[src/rtl/lif_pkg.sv]
// Shared types and arithmetic helpers for the LIF neuron core scheduler.
package lif_pkg;

   typedef enum logic [2:0] {
      S_IDLE,
      S_POP,
      S_ACC,
      S_LEAK,
      S_DONE
   } state_t;

   localparam int DEF_N        = 8;
   localparam int DEF_WEIGHT_W = 8;
   localparam int DEF_VMEM_W   = 16;

   typedef logic signed [DEF_VMEM_W-1:0]   vmem_t;
   typedef logic signed [DEF_WEIGHT_W-1:0] weight_t;

   // One guard bit catches overflow; clamp instead of wrapping.
   function automatic vmem_t sat_add(input vmem_t vmem, input weight_t weight);
      logic [DEF_VMEM_W:0] sum;
      sum = {vmem[DEF_VMEM_W-1], vmem}
          + {{(DEF_VMEM_W+1-DEF_WEIGHT_W){weight[DEF_WEIGHT_W-1]}}, weight};
      if (sum[DEF_VMEM_W] != sum[DEF_VMEM_W-1])
         sat_add = sum[DEF_VMEM_W] ? {1'b1, {(DEF_VMEM_W-1){1'b0}}}
                                   : {1'b0, {(DEF_VMEM_W-1){1'b1}}};
      else
         sat_add = sum[DEF_VMEM_W-1:0];
   endfunction

   function automatic vmem_t leak(input vmem_t vmem, input int shift);
      leak = vmem - (vmem >>> shift);
   endfunction

endpackage

[src/rtl/lif_vmem_bank.sv]
// Membrane-potential register bank: async clear, one write port, two
// combinational read ports (datapath and debug).
module lif_vmem_bank #(
   parameter int N      = 8,
   parameter int IDX_W  = $clog2(N),
   parameter int VMEM_W = 16
) (
   input  logic              i_clk,
   input  logic              i_rst,
   input  logic              i_we,
   input  logic [IDX_W-1:0]  i_waddr,
   input  logic [VMEM_W-1:0] i_wdata,
   input  logic [IDX_W-1:0]  i_raddr_a,
   output logic [VMEM_W-1:0] o_rdata_a,
   input  logic [IDX_W-1:0]  i_raddr_b,
   output logic [VMEM_W-1:0] o_rdata_b
);

   logic [VMEM_W-1:0] r_mem [N];

   genvar gi;
   generate
      for (gi = 0; gi < N; gi++) begin : g_cell
         always_ff @(posedge i_clk or posedge i_rst) begin
            if (i_rst)
               r_mem[gi] <= '0;
            else if (i_we && (i_waddr == IDX_W'(gi)))
               r_mem[gi] <= i_wdata;
         end
      end
   endgenerate

   assign o_rdata_a = r_mem[i_raddr_a];
   assign o_rdata_b = r_mem[i_raddr_b];

endmodule

[src/rtl/lif_core_sched.sv]
// LIF timestep scheduler: drains L1 spikes into membrane potentials one weight
// row at a time, then sweeps leak/threshold and pushes fired indices to L2.
module lif_core_sched
   import lif_pkg::*;
#(
   parameter int                       N          = DEF_N,
   parameter int                       IDX_W      = $clog2(N),
   parameter int                       SPIKE_W    = 8,
   parameter int                       WEIGHT_W   = DEF_WEIGHT_W,
   parameter int                       VMEM_W     = DEF_VMEM_W,
   parameter logic signed [VMEM_W-1:0] THRESH     = 16'sd32,
   parameter int                       LEAK_SHIFT = 3
) (
   input  logic                 clk_i,
   input  logic                 rst_i,
   input  logic                 en_core,
   input  logic                 step_i,
   output logic                 busy_o,
   output logic                 done_o,
   input  logic                 in_empty_i,
   input  logic [SPIKE_W-1:0]   in_data_i,
   output logic                 in_rd_o,
   output logic [2*IDX_W-1:0]   w_addr_o,
   output logic                 w_rd_o,
   input  logic [WEIGHT_W-1:0]  w_data_i,
   input  logic                 out_full_i,
   output logic                 out_wr_o,
   output logic [SPIKE_W-1:0]   out_data_o,
   input  logic [IDX_W-1:0]     vmem_idx_i,
   output logic [VMEM_W-1:0]    vmem_o,
   output logic [7:0]           drop_cnt_o
);

   localparam logic [IDX_W:0] K_ONE  = (IDX_W+1)'(1);
   localparam logic [IDX_W:0] K_LAST = (IDX_W+1)'(N);
   localparam logic [IDX_W:0] J_LAST = (IDX_W+1)'(N-1);

   state_t r_state;
   state_t w_state_next;

   logic [IDX_W:0]           r_k;
   logic [IDX_W-1:0]         r_pre;
   logic [7:0]               r_drop;
   logic                     r_done;

   logic                     w_spike_ok;
   logic                     w_acc_rd;
   logic                     w_acc_we;
   logic                     w_fire;
   logic                     w_stall;
   logic                     w_we;
   logic [IDX_W-1:0]         w_j;
   logic [IDX_W-1:0]         w_dp_idx;
   logic [VMEM_W-1:0]        w_dp_vmem;
   logic [VMEM_W-1:0]        w_acc_sum;
   logic [VMEM_W-1:0]        w_wdata;
   logic signed [VMEM_W-1:0] w_leak_v;

   assign w_spike_ok = 32'(in_data_i) < 32'(N);
   assign w_j        = r_k[IDX_W-1:0];

   // ACC is one cycle deeper than the row: reads issue at k, writes land at k+1.
   assign w_acc_rd  = (r_state == S_ACC) && (r_k != K_LAST);
   assign w_acc_we  = (r_state == S_ACC) && (r_k != '0);
   assign w_dp_idx  = (r_state == S_ACC) ? IDX_W'(r_k - K_ONE) : w_j;
   assign w_acc_sum = sat_add(w_dp_vmem, w_data_i);

   assign w_leak_v = leak(w_dp_vmem, LEAK_SHIFT);
   assign w_fire   = (r_state == S_LEAK) && (w_leak_v >= THRESH);
   assign w_stall  = w_fire && out_full_i;
   assign w_we     = w_acc_we || ((r_state == S_LEAK) && !w_stall);
   assign w_wdata  = (r_state == S_ACC) ? w_acc_sum : (w_fire ? '0 : w_leak_v);

   assign busy_o     = (r_state != S_IDLE);
   assign done_o     = r_done;
   assign in_rd_o    = (r_state == S_POP) && !in_empty_i;
   assign w_rd_o     = w_acc_rd;
   assign w_addr_o   = w_acc_rd ? {r_pre, w_j} : '0;
   assign out_wr_o   = w_fire && !out_full_i;
   assign out_data_o = out_wr_o ? SPIKE_W'(w_j) : '0;
   assign drop_cnt_o = r_drop;

   always_ff @(posedge clk_i or posedge rst_i) begin
      if (rst_i)
         r_state <= S_IDLE;
      else
         r_state <= w_state_next;
   end

   always_comb begin
      w_state_next = r_state;
      case (r_state)
         S_IDLE: if (step_i && en_core) w_state_next = S_POP;
         S_POP: begin
            if (in_empty_i)
               w_state_next = S_LEAK;
            else if (w_spike_ok)
               w_state_next = S_ACC;
         end
         S_ACC:  if (r_k == K_LAST) w_state_next = S_POP;
         S_LEAK: if (!w_stall && (r_k == J_LAST)) w_state_next = S_DONE;
         S_DONE: w_state_next = S_IDLE;
         default: w_state_next = S_IDLE;
      endcase
   end

   always_ff @(posedge clk_i or posedge rst_i) begin
      if (rst_i) begin
         r_k    <= '0;
         r_pre  <= '0;
         r_drop <= '0;
         r_done <= 1'b0;
      end else begin
         r_done <= (r_state == S_DONE);
         case (r_state)
            S_POP: begin
               r_k <= '0;
               if (!in_empty_i) begin
                  r_pre <= in_data_i[IDX_W-1:0];
                  if (!w_spike_ok && (r_drop != 8'hFF))
                     r_drop <= r_drop + 8'd1;
               end
            end
            S_ACC:  r_k <= (r_k == K_LAST) ? '0 : r_k + K_ONE;
            // A blocked fire holds j so the same neuron is retried next cycle.
            S_LEAK: if (!w_stall) r_k <= (r_k == J_LAST) ? '0 : r_k + K_ONE;
            default: r_k <= '0;
         endcase
      end
   end

   lif_vmem_bank #(
      .N      (N),
      .IDX_W  (IDX_W),
      .VMEM_W (VMEM_W)
   ) u_bank (
      .i_clk     (clk_i),
      .i_rst     (rst_i),
      .i_we      (w_we),
      .i_waddr   (w_dp_idx),
      .i_wdata   (w_wdata),
      .i_raddr_a (w_dp_idx),
      .o_rdata_a (w_dp_vmem),
      .i_raddr_b (vmem_idx_i),
      .o_rdata_b (vmem_o)
   );

endmodule

[config.mk]
export PLATFORM = ihp-sg13g2
export DESIGN_NAME = lif_core_sched
export DESIGN_NICKNAME = d
export VERILOG_FILES = /design/src/rtl/lif_pkg.sv /design/src/rtl/lif_vmem_bank.sv /design/src/rtl/lif_core_sched.sv
export SDC_FILE = /design/constraint.sdc
export NUM_CORES = 1
export LEC_CHECK = 0
export BUFFER_PORTS_ARGS = -buffer_cell sg13g2_buf_2
export CAP_MARGIN = 20
export CORE_MARGIN = 25
export CORE_UTILIZATION = 45
export DETAILED_ROUTE_END_ITERATION = 8
export GPL_TIMING_DRIVEN = 0
export PLACE_DENSITY = 0.66
export SLEW_MARGIN = 20
export SYNTH_ARGS = -nofsm -noshare
export SYNTH_HDL_FRONTEND = slang
export SYNTH_HIERARCHICAL = 1
export SYNTH_SLANG_ARGS = --single-unit
[constraint.sdc]
create_clock -name clk_i -period 4.6 [get_ports clk_i]
set_input_delay 0.46 -clock clk_i [delete_from_list [all_inputs] [get_ports clk_i]]
set_output_delay 0.46 -clock clk_i [all_outputs]
set_load 0.01 [all_outputs]
# == Word-level counts from Yosys, hierarchy flattened ==
# Index checks and enable logic that the tools add are counted.
# classes
add_sub_neg,5
magnitude_cmp,4
eq_ne,21
muxes,23
bitwise_logic,3
reduce_logical,30
# op_table
operator,count
16-bit 2-to-1 mux,8
16-bit binary-select mux with 3-bit select,2
3-bit 2-to-1 mux,7
1-bit logical AND,18
16-bit by 8-bit adder with 17-bit output,1
"16-bit by 7-bit greater-or-equal comparator with 1-bit output, second input constant",1
16-bit by 13-bit subtractor with 16-bit output,1
"3-bit == test, second input constant",5
"3-bit by 2-bit == test with 1-bit output, second input constant",4
4-bit 2-to-1 mux,3
3-bit one-hot mux with 4 select lines,1
"8-bit by 1-bit adder with 8-bit output, second input constant",1
"4-bit greater-or-equal comparator, second input constant",2
"8-bit by 4-bit less-than comparator with 1-bit output, second input constant",1
"8-bit != test, second input constant",1
3-bit inverter with 4-bit output,2
4-bit one-hot mux with 2 select lines,1
"3-bit by 1-bit == test with 1-bit output, second input constant",2
3-bit zero test,2
6-bit 2-to-1 mux,1
"4-bit by 1-bit adder with 4-bit output, second input constant",1
"4-bit by 3-bit == test with 1-bit output, second input constant",1
"4-bit == test, second input constant",1
1-bit zero test,4
other kinds (13),15
# word_totals
regBits,147
input_bits,25
out_inout_bits,43
wordCells,99

# == Logic depth before layout (Yosys ltp) ==
# Gate-level depths: netlist of run 1.
# depth
ltp_word,14
mapped_depth,29
depth_no_buf,20

# == Hierarchy ==
# The synthesis of run 1 kept the hierarchy.
# modules_own_cells
module,instances,cells_each,area_each_um2,seq_area_each_um2
lif_vmem_bank,1,418,12450.4,6270.6
lif_core_sched,1,416,5192.5,930.8

# == Least setup slack after synthesis of run 1 ==
# Ideal clock, no wire load.
# synth_timing
kind,register -> register
from,register r_state[1]
to,register u_bank/r_mem[64] (netlist bit)
setup_ns,0.122
t_arrival_ns,3.991
required_time_ns,4.478
slack_ns,0.487
path_stages_with_launch,29
path_buffers,8
period_less_slack_ns,4.113
path_cell_list,dfrbpq_1 nor2b_1 buf_4 nand2b_1 buf_1 buf_1 nor2_1 xor2_1 buf_4 buf_4 mux4_1 mux2_1 buf_16 nand2b_2 a21o_1 a221oi_1 a21o_2 a221oi_1 nor3_2 a21oi_2 mux2_2 xnor2_1 a21oi_2 a221oi_1 nor2b_2 and3_1 buf_8 buf_8 mux2_1
# synth_between
elab_chain_cells,14
elab_cells_between_ends,23
classes_between,add/sub: 2; order compare: 1; eq/ne: 4; mux: 8; bitwise: 1; reduce/logical: 7
# synth_rtl
element,line,text
from (decl),lif_core_sched.sv:38,state_t r_state;
from (signal assigned),lif_core_sched.sv:87,r_state <= w_state_next;
3-bit by 2-bit == test with 1-bit output,lif_core_sched.sv:65,assign w_dp_idx = (r_state == S_ACC) ? IDX_W'(r_k - K_ONE) : w_j;
3-bit 2-to-1 mux,lif_core_sched.sv:65,
named net w_dp_idx[1],lif_core_sched.sv:53,logic [IDX_W-1:0] w_dp_idx;
3-bit inverter with 4-bit output (not written as such),lif_vmem_bank.sv:33,assign o_rdata_a = r_mem[i_raddr_a];
16-bit binary-select mux with 3-bit select,lif_vmem_bank.sv:33,
16-bit 2-to-1 mux (not written as such) (2 in a row),lif_vmem_bank.sv:33,
named net w_dp_vmem[1],lif_core_sched.sv:54,logic [VMEM_W-1:0] w_dp_vmem;
16-bit by 13-bit subtractor with 16-bit output,lif_pkg.sv:32,leak = vmem - (vmem >>> shift);
16-bit by 7-bit greater-or-equal comparator with 1-bit output,lif_core_sched.sv:69,assign w_fire = (r_state == S_LEAK) && (w_leak_v >= THRESH);
1-bit logical AND,lif_core_sched.sv:69,
1-bit logical AND,lif_core_sched.sv:70,assign w_stall = w_fire && out_full_i;
1-bit zero test,--,
1-bit logical AND,lif_core_sched.sv:71,assign w_we = w_acc_we || ((r_state == S_LEAK) && !w_stall);
1-bit logical OR,lif_core_sched.sv:71,
named net w_we,lif_core_sched.sv:51,logic w_we;
1-bit logical AND,lif_vmem_bank.sv:27,else if (i_we && (i_waddr == IDX_W'(gi)))
"to (signal, indexed assignment)",lif_vmem_bank.sv:28,r_mem[gi] <= i_wdata;
to (decl),lif_vmem_bank.sv:19,logic [VMEM_W-1:0] r_mem [N];
# The timed path passes the listed nets, and every way through them passes these cells. The select of a mux whose other input is x is not followed.
# A chain may end at the register's enable or synchronous reset.

# == Final worst setup path of run 1 ==
# layout_timing
from,register r_state[1]
to,register u_bank/r_mem[31] (netlist bit)
# Same word-level chain as after synthesis.

==> results of run 1 <==
## metrics by stage
step | cells | worst slack, ns | TNS (ns)
2_1_floorplan | 838 | 0.4870 | 0
3_3_place_gp | 896 | -0.2385 | -17.08
3_5_place_dp | 958 | -1.297 | -131.02
4_1_cts | 1056 | 0.002945 | 0
5_1_grt | 1088 | -0.02017 | -0.1128
6_report | 1088 | 0.2199 | 0
## repair_timing
action	CTS	global route
endpoints found under the setup margin	139	132
setup buffers	36	38
hold endpoints to repair	0	0
gates resized for setup	48	45
pin swaps	13	19
## state kept, by name, summed over array words and instances (netlist names)
register / count
u_bank/r_mem: 128
r_state: 3
r_k: 4
drop_cnt_o: 8
done_o: 1
r_pre: 3
## layout by cell type (no fill, tap or decap), drive strengths merged, types with 7 or more instances in the layout
master	count
buf	328
mux2	169
dfrbpq	147
mux4	64
a21oi	42
nor2	42
inv	38
nand2	37
xnor2	35
o21ai	26
a21o	23
nor3	17
xor2	16
nand2b	14
and2	13
nand3	13
nor2b	11
or2	10
a22oi	7
and3	7
## layout make-up
type,count,area (µm²)
fillers,1939,16820
multi-input cells,570,9019
flip-flops and latches,147,7203
repair buffers,193,1896
clock buffers,49,1504
plain buffers,86,1341
inverters,25,145.2
clock inverters,13,70.76
tie cells,5,36.29
## routing by layer
layer,GRT usage,vias up
Metal5,0,-
Metal2,0.1959,3524
Metal3,0.1379,142
Metal1,-,3679
Metal4,0.001332,0
## logic make-up (layout without fill, tap and decap cells)
logic type / after synthesis / count (layout) / share of synthesized area
compound gates: 104 / 104 / 0.06179
simple gates: 182 / 182 / 0.09348
mux: 233 / 233 / 0.3121
xor+xnor: 51 / 51 / 0.04196
buf+inv: 116 / 366 / 0.08207
flops: 147 / 147 / 0.4082
other cells: 1 / 5 / 0.0004114
## worst paths after layout
path,from,endpoint,slack [ns],depth (start not counted)
max,r_state[1]$_DFFE_PP0P_,u_bank/r_mem[31]$_DFFE_PP0P_,0.22,34
min,in_data_i[1],r_pre[1]$_DFFE_PP0P_,0.28,2
max reg2reg,r_state[1]$_DFFE_PP0P_,u_bank/r_mem[31]$_DFFE_PP0P_,0.22,34
min reg2reg,drop_cnt_o[6]$_DFFE_PP0P_,drop_cnt_o[6]$_DFFE_PP0P_,0.29,1
max in group asynchronous,rst_i,u_bank/r_mem[116]$_DFFE_PP0P_,3.38,5
min in group asynchronous,rst_i,r_k[1]$_DFFE_PP0P_,0.48,3
==> flow_summary_export.csv, run 1 <==
group,metric,value,unit
status,status,"finished, violations left",
status,violations,"max-fanout violations",
critical_path,critPathSlowestCell,"a221oi_1",
placement,post_dp_cell_area,0.01865,mm²
final_layout,final_area,0.02122,mm²
synthesis,ys_ff_latch,147,
die,start_util,0.4639,
critical_path,critical_path_class,"register to register",
grt,grt_pass1_wl,57270,µm
detailed_routing,wl_metal2,20030,µm
sta,worst_pin_slew,0.5479,ns
critical_path,cp_max_fo,8,
placement,port_buffers,58,
detailed_routing,drtAntennaViolNets,0,
grt,gr-total-overflow,0,
critical_path,worstPathRequired,4.85,ns
synthesis,synth-seq-area-share,0.4082,
detailed_routing,drt-initial-drc-count,419,
sta,slew_headroom,0.7815,
clocking,clkLatencyLatePin,0.38,ns
grt,grt_pass1_vias,7507,
final_layout,num-nets-final,1102,
die,design.die.area,0.06151,mm²
sta,finalSetupViolCount,0,
detailed_routing,metal3WireLength,17980,µm
synthesis,netlist_instances,834,
clocking,path_clk_slew,0.03,ns
synthesis,synth_area,0.01764,mm²
sta,skew,0.01523,ns
grt,grt_max_degree,17,
detailed_routing,dr.pass1.iters,5,
final_layout,drive_gt1_frac,0.2031,
final_layout,finish.utilization,0.5578,
synthesis,yosys_most_used_dff,"dfrbpq_1",
die,rows,51,
clocking,htreeDepth,5,
final_layout,diodes,0,
sta,period_minus_slack,4.380,ns
clocking,hold_buffers,0,
critical_path,crit_family,"buffers and inverters",
sta,finalMaxSlewViolations,0,
clocking,clkSinkCount,147,
placement,place.gp.congestion,0.4901,
critical_path,cp_slowest_stage_delay,0.21,ns
clocking,numCtsBuffers,49,
placement,dp_hpwl,27970,µm
critical_path,crit_buf_inv,15,
sta,fanout_violations,1,
worst_hold_path,hp-class,"primary input to register",
detailed_routing,vias,7345,
sta,fmax,0.2283,GHz
synthesis,ys_warn_count,4,
synthesis,synth_area_per_cell,21.15,µm²
critical_path,worstPathArrival,4.63,ns
detailed_routing,wl_metal4,950,µm
detailed_routing,via_per_inst,6.751,
sta,min_period_over_period,0.9522,
synthesis,synth_top_area_share,0.4082,
synthesis,synth_cell_type_count,42,
clocking,cts.path.max_buffers,3,
detailed_routing,drc_errors,0,
detailed_routing,wire_per_inst,35.81,µm
detailed_routing,dr.max_layer_used,"Metal4",
critical_path,endpoint_kind,"register",
final_layout,area_growth,20.25,%
clocking,root_buffer,"buf_8",
die,die_w,248.0,µm
die,core_area,0.03803,mm²
clocking,cts_tree,"built",
die,num_tap_cells,0,
job,cap_violations,0,
die,ioPinCount,68,
sta,hold_slack,0.2814,ns
grt,grt_antenna_before_repair,0,
synthesis,synth_top_cells_by_count,"168 x mux2_1, 147 x dfrbpq_1, 64 x mux4_1",
detailed_routing,routed_wl,38960,µm
sta,hold_viol_final,0,
synthesis,post-synth-top-count-cell,"mux2_1",
grt,grt.total_usage,0.08234,
synthesis,synth_top_area_cell,"dfrbpq_1",
die,die-height,248.0,µm
critical_path,worstSetupStartpointType,"register",
synthesis,synth_area_leaders,"dfrbpq_1 41%, mux2_1 17%, mux4_1 14%",
Power of run 1 is left out: the tool's default activity adds up to more than one toggle a clock period on the data nets, which glitch-free logic cannot reach.
==> run 2, diff against run 1 <==
CORE_MARGIN = 22   (was 25)
GPL_ROUTABILITY_DRIVEN = 0   (was unset)
==> flow_summary_export.csv, run 2 (synthesized netlist as in run 1, its figures left out) <==
group,metric,value,unit
clocking,cts_tree,"built",
detailed_routing,via_per_inst,6.797,
sta,fanout_violations,1,
critical_path,critPathSlowestCell,"xor2_1",
final_layout,top_register,"u_bank/r_mem",
sta,min_period_over_period,0.9653,
grt,grt_pass1_vias,7401,
critical_path,worstPathArrival,3.98,ns
die,design.die.area,0.05857,mm²
worst_hold_path,hold_start,"in_data_i[1]",
sta,hold_viol_final,0,
clocking,root_buffer,"buf_8",
grt,grt.total_usage,0.08526,
final_layout,layout_common_cells,"165 x mux2_1, 146 x dfrbpq_1, 98 x buf_1, 77 x buf_2, 64 x mux4_1",
clocking,numCtsBuffers,49,
sta,fin_setup_tns,0,ns
grt,grt_pass1_wl,56100,µm
final_layout,layout_commonest_cell,"mux2_1",
critical_path,timing.rr.start,"r_state[1]$_DFFE_PP0P_",
die,core_area,0.03887,mm²
sta,worst_pin_slew,0.5095,ns
critical_path,endpoint_kind,"primary output",
status,status,"finished, violations left",
status,violations,"max-fanout violations",
final_layout,area_growth,17.97,%
die,ioPinCount,68,
critical_path,worstPathRequired,4.14,ns
sta,period_minus_slack,4.440,ns
die,die-height,242.0,µm
placement,port_buffers,58,
detailed_routing,drc_errors,0,
final_layout,num-nets-final,1064,
clocking,cts.path.max_buffers,3,
critical_path,cp_max_fo,8,
placement,post_dp_cell_area,0.01866,mm²
job,cap_violations,0,
sta,finalSetupViolCount,0,
final_layout,largest_reg_flops,128,
sta,fmax,0.2252,GHz
sta,finalMaxSlewViolations,0,
die,die_w,242.0,µm
grt,grt_max_degree,17,
final_layout,diodes,0,
detailed_routing,dr.pass1.iters,4,
sta,slew_headroom,0.7968,
die,rows,52,
critical_path,worstSetupStartpointType,"register",
die,num_tap_cells,0,
grt,grt_antenna_before_repair,0,
detailed_routing,routed_wl,37990,µm
critical_path,critical_path_class,"register to primary output",
final_layout,drive_gt1_frac,0.2086,
critical_path,cpMostUsedCell,"buf_4",
die,start_util,0.4539,
detailed_routing,drt-initial-drc-count,476,
clocking,clkSinkCount,147,
sta,skew,0.01975,ns
clocking,hold_buffers,0,
final_layout,finish.utilization,0.5354,
detailed_routing,vias,7137,
worst_hold_path,hp-class,"primary input to register",
placement,dp_hpwl,27470,µm
detailed_routing,wire_per_inst,36.18,µm
critical_path,cp_slowest_stage_delay,0.22,ns
clocking,clkLatencyLatePin,0.38,ns
clocking,htreeDepth,5,
detailed_routing,drtAntennaViolNets,0,
grt,gr-total-overflow,0,
final_layout,final_area,0.02081,mm²
clocking,path_clk_slew,0.03,ns
critical_path,crit_start,"r_state[1]$_DFFE_PP0P_",
run 2: cell type report:
cell class | count | area, µm²
clock inverter | 13 | 70.76
tie | 5 | 36.29
inverter | 25 | 141.5
fill | 2027 | 18060
buffer | 91 | 1361
sequential | 147 | 7203
clock buffer | 49 | 1504
multi-input combinational | 570 | 9010
timing repair buffer | 150 | 1486
run 2: final timing paths:
check / cells after the start / slack, ns / end
max reg2reg: 34 / 0.18 / u_bank/r_mem[23]$_DFFE_PP0P_
min in group asynchronous: 3 / 0.45 / r_state[2]$_DFFE_PP0P_
min: 2 / 0.29 / r_pre[1]$_DFFE_PP0P_
min reg2reg: 1 / 0.29 / drop_cnt_o[4]$_DFFE_PP0P_
max: 30 / 0.16 / out_data_o[2]
max in group asynchronous: 6 / 3.26 / u_bank/r_mem[87]$_DFFE_PP0P_
run 2: what timing repair did:
action                     in CTS  in global routing
setup buffers                  15                 14
setup endpoints to repair     139                120
hold endpoints to repair        0                  0
pin swaps                      10                 12
gates resized for setup        46                 20
run 2: metrics by stage:
stage	hold WS, ns	worst slack [ns]	instances
after floorplan	0.2697	0.4870	838
after global placement	0.2826	-0.2429	896
after detailed placement	0.2829	-1.338	959
after CTS	0.2617	0.01936	1036
after global routing	0.2699	-0.03984	1050
final	0.2860	0.1598	1050
run 2: worst max-delay path: cells and delay by family, from the launching register on:
family / cells / cell delay [ns]
buf+inv: 12 / 1.19
simple gates: 8 / 0.82
compound gates: 5 / 0.60
mux: 3 / 0.49
xor+xnor: 2 / 0.34
flops: 1 / 0.19
run 2: layer usage:
metal / routed length, µm / GRT usage
Metal5: 6 / 0
Metal4: 972 / 0.0007499
Metal3: 17070 / 0.1371
Metal2: 19940 / 0.2112
Power of run 2 is left out for the same reason.
